File: config.mk
export PLATFORM = asap7
export DESIGN_NAME = sd_dac_ctrl
export DESIGN_NICKNAME = d
export VERILOG_FILES = /design/src/rtl/sd_dac_ctrl.sv
export SDC_FILE = /design/constraint.sdc
export NUM_CORES = 1
export LEC_CHECK = 0
export BUFFER_PORTS_ARGS = -buffer_cell BUFx2_ASAP7_75t_R
export CORE_AREA = 1 1 15.8 16
export CORNER = TC
export CTS_CLUSTER_DIAMETER = 40
export DETAILED_ROUTE_END_ITERATION = 6
export DIE_AREA = 0 0 16.8 17
export GPL_ROUTABILITY_DRIVEN = 0
export PLACE_DENSITY = 0.61
export SKIP_LAST_GASP = 1
export SYNTH_ARGS = -nofsm -noshare
export SYNTH_HDL_FRONTEND = slang
export SYNTH_SLANG_ARGS = --single-unit
File: constraint.sdc
# times in ps, capacitances in fF
create_clock -name clk -period 690 [get_ports clk]
set_input_delay 207 -clock clk [delete_from_list [all_inputs] [get_ports clk]]
set_output_delay 207 -clock clk [all_outputs]
set_load 0.5 [all_outputs]
File: src/rtl/sd_dac_ctrl.sv
// Sample-stream front end for the sigma_delta modulator, with a pop-free ramp on enable/disable.
// Optional build macro SD_DAC_CTRL_DITHER_EN adds 1-LSB LFSR dither on played samples.

// Small synchronous FIFO with count-based full/empty and a synchronous flush.
// Latency: a pushed word is visible on pop_dat the cycle after the push edge.
// Backpressure: none internally; the caller gates push on count < depth and pop on count != 0.
module sd_dac_fifo #(
  parameter int W  = 16,
  parameter int AW = 2
) (
  input  logic          clk,
  input  logic          n_reset,
  input  logic          flush,
  input  logic          push,
  input  logic [W-1:0]  push_dat,
  input  logic          pop,
  output logic [W-1:0]  pop_dat,
  output logic [AW:0]   count
);
  localparam int DEPTH = 1 << AW;

  logic [W-1:0]  mem [DEPTH];
  logic [AW-1:0] wr_ptr;
  logic [AW-1:0] rd_ptr;

  always_ff @(posedge clk) begin
    if (!n_reset || flush) begin
      wr_ptr <= '0;
      rd_ptr <= '0;
      count  <= '0;
    end else begin
      if (push) wr_ptr <= wr_ptr + 1'b1;
      if (pop)  rd_ptr <= rd_ptr + 1'b1;
      case ({push, pop})
        2'b10:   count <= count + 1'b1;
        2'b01:   count <= count - 1'b1;
        default: count <= count;
      endcase
    end
  end

  // Storage carries no reset; only words below count are ever read.
  always_ff @(posedge clk) begin
    if (push && !flush) mem[wr_ptr] <= push_dat;
  end

  assign pop_dat = mem[rd_ptr];
endmodule

// Ramps dac_in 0->midscale, then plays one FIFO sample per DIV cycles, then ramps back to 0.
// Latency: a sample is loaded on the edge after the tick cycle; first tick is DIV cycles into PLAY.
// Backpressure: s_ready is low outside RAMP_UP/PLAY and while the FIFO holds 2**FIFO_AW samples.
module sd_dac_ctrl #(
  parameter int N       = 16,
  parameter int FIFO_AW = 2,
  parameter int DIV     = 64,
  parameter int STEP    = 16
) (
  input  logic         clk,
  input  logic         n_reset,
  input  logic         enable,
  input  logic         s_valid,
  output logic         s_ready,
  input  logic [N-1:0] s_data,
  output logic [N-1:0] dac_in,
  output logic         underrun,
  output logic         active
);
  localparam int            DEPTH  = 1 << FIFO_AW;
  localparam int            CW     = (DIV > 2) ? $clog2(DIV) : 1;
  localparam logic [N-1:0]  MID    = {1'b1, {(N-1){1'b0}}};
  localparam logic [N-1:0]  STEP_N = N'(STEP);
  localparam logic [CW-1:0] TICK_AT = CW'(DIV - 1);

  typedef enum logic [2:0] {
    IDLE,
    RAMP_UP,
    PLAY,
    SETTLE,
    RAMP_DOWN
  } state_t;

  state_t         state;
  state_t         state_nxt;
  logic [N-1:0]   dac_nxt;
  logic [CW-1:0]  tick_cnt;
  logic           tick;
  logic           tick_empty;

  logic           fifo_push;
  logic           fifo_pop;
  logic           fifo_flush;
  logic [N-1:0]   fifo_dat;
  logic [FIFO_AW:0] fifo_cnt;
  logic           fifo_empty;

  logic [N:0]     up_sum;
  logic [N-1:0]   ramp_up_val;
  logic [N-1:0]   ramp_dn_val;
  logic [N-1:0]   settle_val;
  logic [N-1:0]   conv_word;
  logic [N-1:0]   pop_word;

  sd_dac_fifo #(
    .W  (N),
    .AW (FIFO_AW)
  ) u_fifo (
    .clk      (clk),
    .n_reset  (n_reset),
    .flush    (fifo_flush),
    .push     (fifo_push),
    .push_dat (s_data),
    .pop      (fifo_pop),
    .pop_dat  (fifo_dat),
    .count    (fifo_cnt)
  );

  assign fifo_empty = (fifo_cnt == '0);
  // Ready depends only on registered state and count, so a full FIFO never
  // accepts a word even on a cycle where it is also being popped.
  assign s_ready    = ((state == RAMP_UP) || (state == PLAY)) &&
                      (fifo_cnt < (FIFO_AW+1)'(DEPTH));
  assign fifo_push  = s_valid && s_ready;
  assign active     = (state != IDLE);
  assign tick       = (tick_cnt == TICK_AT);

  // Saturating ramp arithmetic; the up-ramp sum is carried at N+1 bits.
  assign up_sum      = {1'b0, dac_in} + {1'b0, STEP_N};
  assign ramp_up_val = (up_sum >= {1'b0, MID}) ? MID : up_sum[N-1:0];
  assign ramp_dn_val = (dac_in >= STEP_N) ? (dac_in - STEP_N) : '0;

  always_comb begin
    settle_val = MID;
    if (dac_in > MID) begin
      if ((dac_in - MID) > STEP_N) settle_val = dac_in - STEP_N;
    end else if (dac_in < MID) begin
      if ((MID - dac_in) > STEP_N) settle_val = dac_in + STEP_N;
    end
  end

  assign conv_word = {~fifo_dat[N-1], fifo_dat[N-2:0]};

`ifdef SD_DAC_CTRL_DITHER_EN
  logic [15:0] lfsr;
  logic [N:0]  dith_sum;

  // Right-shifting Fibonacci form of the 16,14,13,11 polynomial.
  always_ff @(posedge clk) begin
    if (!n_reset) lfsr <= 16'hACE1;
    else          lfsr <= {lfsr[0] ^ lfsr[2] ^ lfsr[3] ^ lfsr[5], lfsr[15:1]};
  end

  assign dith_sum = {1'b0, conv_word} + {{N{1'b0}}, lfsr[0]};
  assign pop_word = dith_sum[N] ? {N{1'b1}} : dith_sum[N-1:0];
`else
  assign pop_word = conv_word;
`endif

  always_comb begin
    state_nxt  = state;
    dac_nxt    = dac_in;
    fifo_pop   = 1'b0;
    tick_empty = 1'b0;
    case (state)
      IDLE: begin
        dac_nxt = '0;
        if (enable) state_nxt = RAMP_UP;
      end
      RAMP_UP: begin
        if (!enable)             state_nxt = RAMP_DOWN;
        else if (dac_in == MID)  state_nxt = PLAY;
        else                     dac_nxt   = ramp_up_val;
      end
      PLAY: begin
        if (!enable) begin
          state_nxt = SETTLE;
        end else if (tick) begin
          if (!fifo_empty) begin
            fifo_pop = 1'b1;
            dac_nxt  = pop_word;
          end else begin
            tick_empty = 1'b1;
          end
        end
      end
      SETTLE: begin
        if (dac_in == MID) state_nxt = RAMP_DOWN;
        else               dac_nxt   = settle_val;
      end
      RAMP_DOWN: begin
        if (dac_in == '0) state_nxt = IDLE;
        else              dac_nxt   = ramp_dn_val;
      end
      default: begin
        state_nxt = IDLE;
        dac_nxt   = '0;
      end
    endcase
  end

  // Anything queued is dropped as soon as shutdown begins.
  assign fifo_flush = ((state_nxt == SETTLE)    && (state != SETTLE)) ||
                      ((state_nxt == RAMP_DOWN) && (state != RAMP_DOWN));

  always_ff @(posedge clk) begin
    if (!n_reset) begin
      state    <= IDLE;
      dac_in   <= '0;
      underrun <= 1'b0;
    end else begin
      state    <= state_nxt;
      dac_in   <= dac_nxt;
      underrun <= tick_empty;
    end
  end

  always_ff @(posedge clk) begin
    if (!n_reset)            tick_cnt <= '0;
    else if (state != PLAY)  tick_cnt <= '0;
    else if (tick)           tick_cnt <= '0;
    else                     tick_cnt <= tick_cnt + 1'b1;
  end
endmodule
==> reports/results.ini, run 1 <==
[run_status]
status = complete, no violations

[hold_path]
whs_path_depth = 1
min_path_type = reg2reg
hold_end = tick_cnt[5]
min-delay-start = tick_cnt[5]

[clocking]
cts_setup_buffers = 0
cts_tree = done
numCtsBuffers = 9
clk_latency_ps = 69
cts_buffer_depth = 2
cts_hold_buf = 0
htree_levels = 3
cts-root-buf = BUFx4
clock-sinks = 99
ctsResizeCount = 0
cts.clk_slew.worst_paths_ps = 30

[setup_path]
worst-setup-path-type = reg2out
slowest_stage = DFFHQNx1
reg2reg_depth = 6
rrSetupSlack_ps = 253
start_kind = register
crit_chain = XOR2x2 -> AND2x2 -> BUFx2
r2r-end = dac_in[12]
crit_fanout = 11
slowest_delay_ps = 85
crit_arrival_ps = 245
worst_ep_required_time_ps = 483
worst_setup_path_end_kind = primary output

[sta]
holdWs_ps = 61.66
rsz0062_at_grt = no
post-route-period-util = 0.6546
slew_viol_final = 0
max_freq_ghz = 2.214
worstMarginPinSlew_ps = 188.8
setup-tns-final_ps = 0
finalSetupViolations = 0
finClkSkew_ps = 6.028
hold_violations = 0
finalCriticalPeriod_ps = 451.7
slew_headroom = 0.4100

[synth]
yosys_warnings = 1
ys_types = 31
yosys.area.top_type_share = 0.3839
yosys.area.top_type = DFFHQNx1
yosys_register_bits = 99
avgSynthCellArea_um2 = 0.1270
syn_nets = 612
ys_seq_area_frac = 0.3839
netlist_instances = 592
yosys-top-cells-area = DFFHQNx1 (38%), OA21x2 (11%), NAND2x1 (9.8%), AO21x1 (5.8%), BUFx2 (3.1%)
netlist_area_um2 = 75.19

[route]
vias = 5210
drcViolationCount = 0
vias_per_cell = 7.236
route.detailed.wl_per_inst_um = 2.050
dr.pass1.iters = 4
postRouteAntennaNets = 0
drtIter0Drc = 110
totalWireLength_mm = 1.476

[layout]
drive_gt1_frac = 0.3639
most-common-layout-cells = DFFHQNx1 (99), NAND2x1 (84), OA21x2 (83), AO21x1 (50), INVx1 (41)
fin_nets = 625
fin_area_um2 = 80.83
antenna_cells = 0
syn_to_final_growth_pct = 7.504
fillers = 1087
final_common_cell = DFFHQNx1

[global_routing]
track_usage = 0.06418
grt_overflow_total = 0
grt_pass1_vias = 4889
grt_max_degree = 38
grt_pass1_wl_mm = 2.377

[floorplan]
ios = 39
design.die.area_um2 = 285.6
row_count = 55
start_util = 0.3435
fp.dieW_um = 16.80
die_h_um = 17
core_um2 = 218.9

[placement]
port-buffer-count = 38
placed_cell_area_um2 = 78.34
hpwl_mm = 1.040

[power_and_ir_drop]
power_density_nw_per_um2 = 4878
total_power_mw = 0.3943
irDropWorstVdd_uv = 1624
leakage_nw = 76.87

[job]
maxCapViolCount = 0

## logic make-up after synthesis
group,share of synthesized area
AOI/OAI and AO/OA,0.2755
xor gates and xnor gates,0.03413
buffers and inverters,0.06612
DFF,0.3839
and+or+nand+nor,0.2403
## where the power goes
part	leakage (nW)	total [mW]	switching, mW	internal (mW)
Sequential	21.6	0.204	0.0121	0.192
Combinational	52.5	0.0761	0.0299	0.0462
Clock	2.81	0.114	0.0646	0.0492
## area by class of cell
cell class	instances	area (um^2)	area share
multi-input cells	412	41.35	0.5115
flip-flops and latches	99	28.87	0.3571
well taps	110	3.208	0.03968
repair buffers	42	3.120	0.03860
inverters	41	1.793	0.02219
clock buffers	11	1.560	0.01930
clock inverters	5	0.9331	0.01154
## sequential cells by signal (all words and copies together) (netlist names), named ones only
register,flops
state,3
u_fifo.mem,64
underrun,1
u_fifo.rd_ptr,2
dac_in,16
tick_cnt,6
u_fifo.count,3
u_fifo.wr_ptr,2
## worst max-delay path, delay by kind of cell (launching register included)
family                 cells  cell delay [ps]
flip-flops                 1               85
AND/OR/NAND/NOR            1               21
buffers and inverters      1               17
XOR/XNOR                   1               52
## cells in the mapped netlist
master    count
NAND2x1      84
AOI211x1      2
OR5x1         7
BUFx6f        2
OR2x2        21
BUFx4f        1
OR4x1         2
OA211x2      15
AND5x1        6
NOR2x1        8
AO21x2        1
AND2x2       26
XNOR2x2      13
BUFx2        32
OA21x2       83
AO22x1        1
AO221x1       2
OR3x1        16
AOI21x1       6
AND4x1        7
AO32x1       17
AND3x1       20
NAND3x1       1
AO21x1       50
INVx1        41
OAI21x1      18
XOR2x2        3
AO211x2       2
BUFx3         5
DFFHQNx1     99
NOR3x1        1
## metal layers
layer,up-vias,wire [um],track usage
M4,28,99,0.01925
M6,0,0,0
M5,0,28,0.01384
M2,2895,629,0.1510
M1,2074,-,-
M7,-,0,0
M3,213,718,0.1280
## how the worst max path moves through the flow
stage,slack (ps),startpoint,endpoint
after global routing,230,state[1],s_ready
after detailed placement,177,enable,u_fifo.mem[0][6]
final,238,state[1],s_ready
after floorplan,278,enable,u_fifo.mem[1][6]
after CTS,237,state[1],s_ready
after global placement,181,enable,u_fifo.mem[0][9]
## per-stage QoR
| step | utilization | setup slack [ps] | std cells |
|---|---|---|---|
| 3_3_place_gp | 0.3578 | 181.0 | 704 |
| 5_1_grt | 0.3692 | 229.7 | 720 |
| 2_1_floorplan | - | 277.5 | 592 |
| 3_5_place_dp | 0.3578 | 176.6 | 704 |
| 4_1_cts | 0.3692 | 236.8 | 720 |
| 6_report | 0.3692 | 238.3 | 720 |
No activity file was read; power rests on OpenSTA's default activity.
==> inputs of run 2 (changes only) <==
- clock period: 690 -> 425 ps (I/O delays scaled with it)
==> reports/results.ini, run 2 (synthesized netlist as in run 1, its figures left out) <==
[run_status]
status = complete, no violations

[floorplan]
core_um2 = 218.9  ; unchanged
start_util = 0.3435  ; unchanged
row_count = 55  ; unchanged
ios = 39  ; unchanged
die_h_um = 17  ; unchanged
design.die.area_um2 = 285.6  ; unchanged
fp.dieW_um = 16.80  ; unchanged

[placement]
placed_cell_area_um2 = 79.15  ; +1.0%
hpwl_mm = 1.027  ; -1.3%
port-buffer-count = 38  ; unchanged

[sta]
finClkSkew_ps = 5.078  ; -0.9502 ps
max_freq_ghz = 2.721
slew_viol_final = 0  ; unchanged
slew_headroom = 0.5737  ; +0.1637
hold_violations = 0  ; unchanged
finalSetupViolations = 0  ; unchanged
post-route-period-util = 0.8646
finalCriticalPeriod_ps = 367.5
worstMarginPinSlew_ps = 136.4  ; -52.37 ps
setup-tns-final_ps = 0  ; unchanged
rsz0062_at_grt = no

[clocking]
cts_setup_buffers = 0  ; unchanged
cts_hold_buf = 0  ; unchanged
htree_levels = 3  ; unchanged
cts_tree = done
cts.clk_slew.worst_paths_ps = 29  ; -2 ps
clk_latency_ps = 67  ; -2 ps
numCtsBuffers = 9  ; unchanged
cts-root-buf = BUFx4
cts_buffer_depth = 2  ; unchanged
ctsResizeCount = 0  ; unchanged
clock-sinks = 99  ; unchanged

[setup_path]
worst_ep_required_time_ps = 298  ; -185 ps
worst_setup_path_end_kind = primary output
worst-setup-path-type = reg2out
crit_fanout = 11  ; unchanged
path_depth = 3  ; unchanged
crit_arrival_ps = 240  ; -5 ps
slowest_stage = DFFHQNx1
cpLargestDelayFamily = flip-flops
slowest_delay_ps = 84  ; about the same
start_kind = register
path_buf_inv = 1  ; unchanged
reg2reg_depth = 6  ; unchanged
crit_chain = XOR2x2 -> AND2x2 -> BUFx2

[route]
wl_m2_um = 616  ; -2.1%
postRouteAntennaNets = 0  ; unchanged
totalWireLength_mm = 1.479  ; +0.20%
m4_length_um = 111  ; +12%
dr.pass1.iters = 4  ; unchanged
vias = 5226  ; +0.31%
drcViolationCount = 0  ; unchanged
vias_per_cell = 7.198  ; -0.52%
wl_m3_um = 721  ; +0.42%
drtIter0Drc = 144  ; +31%
route.detailed.wl_per_inst_um = 2.037  ; -0.62%

[layout]
most-common-layout-cells = DFFHQNx1 (99), NAND2x1 (84), OA21x2 (83), AO21x1 (50), INVx1 (41)
fin_nets = 631  ; +0.96%
top_register = u_fifo.mem
multiInputGateArea_um2 = 41.35  ; unchanged
largest_reg_flops = 64  ; unchanged
reg_top3 = u_fifo.mem x64, dac_in x16, tick_cnt x6
drive_gt1_frac = 0.3701  ; +0.006195
antenna_cells = 0  ; unchanged
syn_to_final_growth_pct = 8.047
fillers = 1061  ; -2.4%
final_common_cell = DFFHQNx1
fin_area_um2 = 81.24  ; +0.51%
final-seq-area_um2 = 28.87  ; unchanged

[power_and_ir_drop]
power_density_nw_per_um2 = 7547  ; +55%
irDropWorstVdd_uv = 2575  ; +59%
leakage_nw = 78.19  ; +1.7%

[hold_path]
min_path_type = reg2reg
whs_path_depth = 1  ; unchanged

[job]
maxCapViolCount = 0  ; unchanged

[global_routing]
grt_pass1_wl_mm = 2.364  ; -0.55%
grt_pass1_vias = 4837  ; -1.1%
track_usage = 0.06417  ; about the same
grt_max_degree = 37  ; -2.6%
grt_overflow_total = 0  ; unchanged

run 2: routing by layer:
layer / vias to the layer above / track usage / part of all wire
M1: 2086 / - / -
M2: 2859 / 0.1466 / 0.42
M3: 245 / 0.1302 / 0.49
M4: 36 / 0.02049 / 0.075
M5: 0 / 0.01442 / 0.021
M6: 0 / 0 / 0
M7: - / 0 / 0
run 2: final timing paths:
| check | end | slack, ps | from |
|---|---|---|---|
| max | s_ready | 58 | state[1] |
| min | tick_cnt[5] | 61 | tick_cnt[5] |
| max reg2reg | dac_in[11] | 62 | dac_in[6] |
| min reg2reg | tick_cnt[5] | 61 | tick_cnt[5] |
run 2: cell type report:
class                           instances  share of cell area
Clock buffer                           13             0.01651
Sequential cell                        99              0.3553
Clock inverter                          3            0.009153
Inverter                               41             0.02207
Multi-Input combinational cell        412              0.5090
Tap cell                              110             0.03948
Timing Repair Buffer                   48             0.04846
run 2: power by group:
| group | internal [mW] | total [mW] | switching [mW] | leakage [nW] |
|---|---|---|---|---|
| Clock | 0.0585 | 0.156 | 0.0979 | 1.96 |
| Sequential | 0.312 | 0.332 | 0.0197 | 21.6 |
| Combinational | 0.0758 | 0.125 | 0.0490 | 54.6 |
| Total | 0.447 | 0.613 | 0.167 | 78.2 |
run 2: metrics by stage:
step	util	std cells	hold WS [ps]	setup slack [ps]	power, mW
2_1_floorplan	-	592	57.95	88.86	0.4510
3_3_place_gp	0.3616	710	61.92	58.66	0.4674
3_5_place_dp	0.3616	710	60.32	53.09	0.4684
4_1_cts	0.3711	726	60.80	54.64	0.6156
5_1_grt	0.3711	726	62.61	46.61	0.6297
6_report	0.3711	726	60.80	57.53	0.6131
==> inputs of run 3 (changes only) <==
- BUFFER_PORTS_ARGS: -buffer_cell BUFx2_ASAP7_75t_R -> -buffer_cell BUFx4_ASAP7_75t_R
- CORE_AREA: 1 1 15.8 16 -> 1 1 13.4 13.6
- DIE_AREA: 0 0 16.8 17 -> 0 0 14.4 14.6
- PLACE_DENSITY: 0.61 -> 0.77
==> reports/results.ini, run 3 (synthesized netlist as in run 1, its figures left out) <==
[clocking]
cts-root-buf = BUFx4
ctsResizeCount = 0  ; unchanged
clk_latency_ps = 68  ; about the same
htree_levels = 3  ; unchanged
cts_hold_buf = 0  ; unchanged
cts_setup_buffers = 0  ; unchanged
cts_tree = done
numCtsBuffers = 9  ; unchanged
cts_buffer_depth = 2  ; unchanged
clock-sinks = 99  ; unchanged
cts.clk_slew.worst_paths_ps = 30  ; about the same

[setup_path]
worst_setup_path_end_kind = primary output
rrSetupSlack_ps = 61  ; about the same
crit_fanout = 11  ; unchanged
r2r_start = dac_in[5]
worst_ep_required_time_ps = 298  ; about the same
crit_arrival_ps = 247  ; +7 ps
slowest_delay_ps = 85  ; about the same
reg2reg_depth = 6  ; unchanged
worst-setup-path-type = reg2out
crit_chain = XOR2x2 -> AND2x2 -> BUFx4
start_kind = register
r2r-end = dac_in[3]
slowest_stage = DFFHQNx1

[sta]
max_freq_ghz = 2.672  ; -1.8%
worstMarginPinSlew_ps = 136.0  ; -0.4286 ps
finalCriticalPeriod_ps = 374.2  ; +6.760 ps
slew_headroom = 0.5750  ; +0.001340
hold_violations = 0  ; unchanged
holdWs_ps = 61.35  ; +0.5508 ps
postLayoutSetupSlackWorst_ps = 50.77  ; -6.760 ps
post-route-period-util = 0.8805  ; +0.01591
rsz0062_at_grt = no
slew_viol_final = 0  ; unchanged
setup-tns-final_ps = 0  ; unchanged
finClkSkew_ps = 5.158  ; +0.07963 ps
finalSetupViolations = 0  ; unchanged

[placement]
placed_cell_area_um2 = 79.53  ; +0.48%
hpwl_um = 957.6  ; -6.7%
place_ws_ps = 63.71  ; +10.63 ps
port-buffer-count = 38  ; unchanged

[layout]
final_common_cell = DFFHQNx1
fillers = 796  ; -25%
drive_gt1_frac = 0.3691  ; -0.001024
top_register = u_fifo.mem
fin_area_um2 = 81.74  ; +0.61%
most-common-layout-cells = DFFHQNx1 (99), NAND2x1 (84), OA21x2 (83), AO21x1 (50), BUFx4 (47)
multiInputGateArea_um2 = 41.35  ; unchanged
largest_reg_flops = 64  ; unchanged
fin_nets = 630  ; -0.16%
antenna_cells = 0  ; unchanged
syn_to_final_growth_pct = 8.707
reg_top3 = u_fifo.mem x64, dac_in x16, tick_cnt x6
final-seq-area_um2 = 28.87  ; unchanged

[route]
wl_m2_um = 563  ; -8.6%
totalWireLength_mm = 1.392  ; -5.9%
dr.pass1.iters = 5  ; +1
vias_per_cell = 7.446  ; +3.4%
m4_length_um = 131  ; +18%
drcViolationCount = 0  ; unchanged
vias = 5264  ; +0.73%
drtIter0Drc = 89  ; -38%
wl_m3_um = 670  ; -7.1%
postRouteAntennaNets = 0  ; unchanged
route.detailed.wl_per_inst_um = 1.969  ; -3.4%

[global_routing]
grt_max_degree = 37  ; unchanged
track_usage = 0.08249  ; +0.01832
grt_pass1_wl_mm = 2.271  ; -3.9%
grt_pass1_vias = 4748  ; -1.8%
grt_overflow_total = 0  ; unchanged

[job]
maxCapViolCount = 0  ; unchanged

[hold_path]
min_path_type = reg2reg
whs_path_depth = 1  ; unchanged
min-delay-start = tick_cnt[5]
hold_end = tick_cnt[5]

[run_status]
status = complete, no violations

[power_and_ir_drop]
leakage_nw = 80.93  ; +3.5%
total_power_mw = 0.6329  ; +3.2%
irDropWorstVdd_uv = 2814  ; +9.3%
power_density_nw_per_um2 = 7743  ; +2.6%

[floorplan]
start_util = 0.4896  ; +0.1461
design.die.area_um2 = 210.2  ; -26%
die_h_um = 14.60  ; -14%
row_count = 46  ; -16%
fp.dieW_um = 14.40  ; -14%
core_um2 = 153.6  ; -30%
ios = 39  ; unchanged

==> run 3: power by group <==
part           switching [mW]  internal (mW)
Sequential             0.0194          0.312
Clock                   0.100         0.0749
Combinational          0.0484         0.0779
Total                   0.168          0.465
==> run 3: layer usage <==
layer,up-vias,GRT usage,share of wire
M3,272,0.1604,0.48
M6,0,0,0
M2,2879,0.1952,0.40
M5,0,0.01917,0.019
M4,29,0.02617,0.094
M1,2084,-,-
M7,-,0,0
==> run 3: layout make-up <==
type	count	share of cell area
multi-input combinational	412	0.5059
tap	92	0.03282
clock buffer	12	0.01891
sequential	99	0.3532
clock inverter	4	0.008027
inverter	41	0.02194
timing repair buffer	47	0.05922
==> run 3: how the worst max path moves through the flow <==
stage | from | to | slack [ps] | depth (start not counted)
final | state[1] | s_ready | 51 | 3
after global routing | state[1] | s_ready | 41 | 3
after CTS | state[1] | s_ready | 50 | 3
after detailed placement | enable | u_fifo.mem[2][15] | 64 | 8
after global placement | enable | u_fifo.mem[1][5] | 68 | 8
after floorplan | tick_cnt[0] | dac_in[3] | 89 | 7
==> run 3: critical path, delay by kind of cell, from the launching register on <==
| kind | cells | cell delay, ps |
|---|---|---|
| buf+inv | 1 | 22 |
| flops | 1 | 85 |
| xor+xnor | 1 | 51 |
| simple gates | 1 | 21 |
==> run 3: per-stage QoR <==
stage | std cells | utilization
6_report | 707 | 0.5322
5_1_grt | 707 | 0.5322
4_1_cts | 707 | 0.5322
3_5_place_dp | 691 | 0.5178
3_3_place_gp | 691 | 0.5178
2_1_floorplan | 592 | -
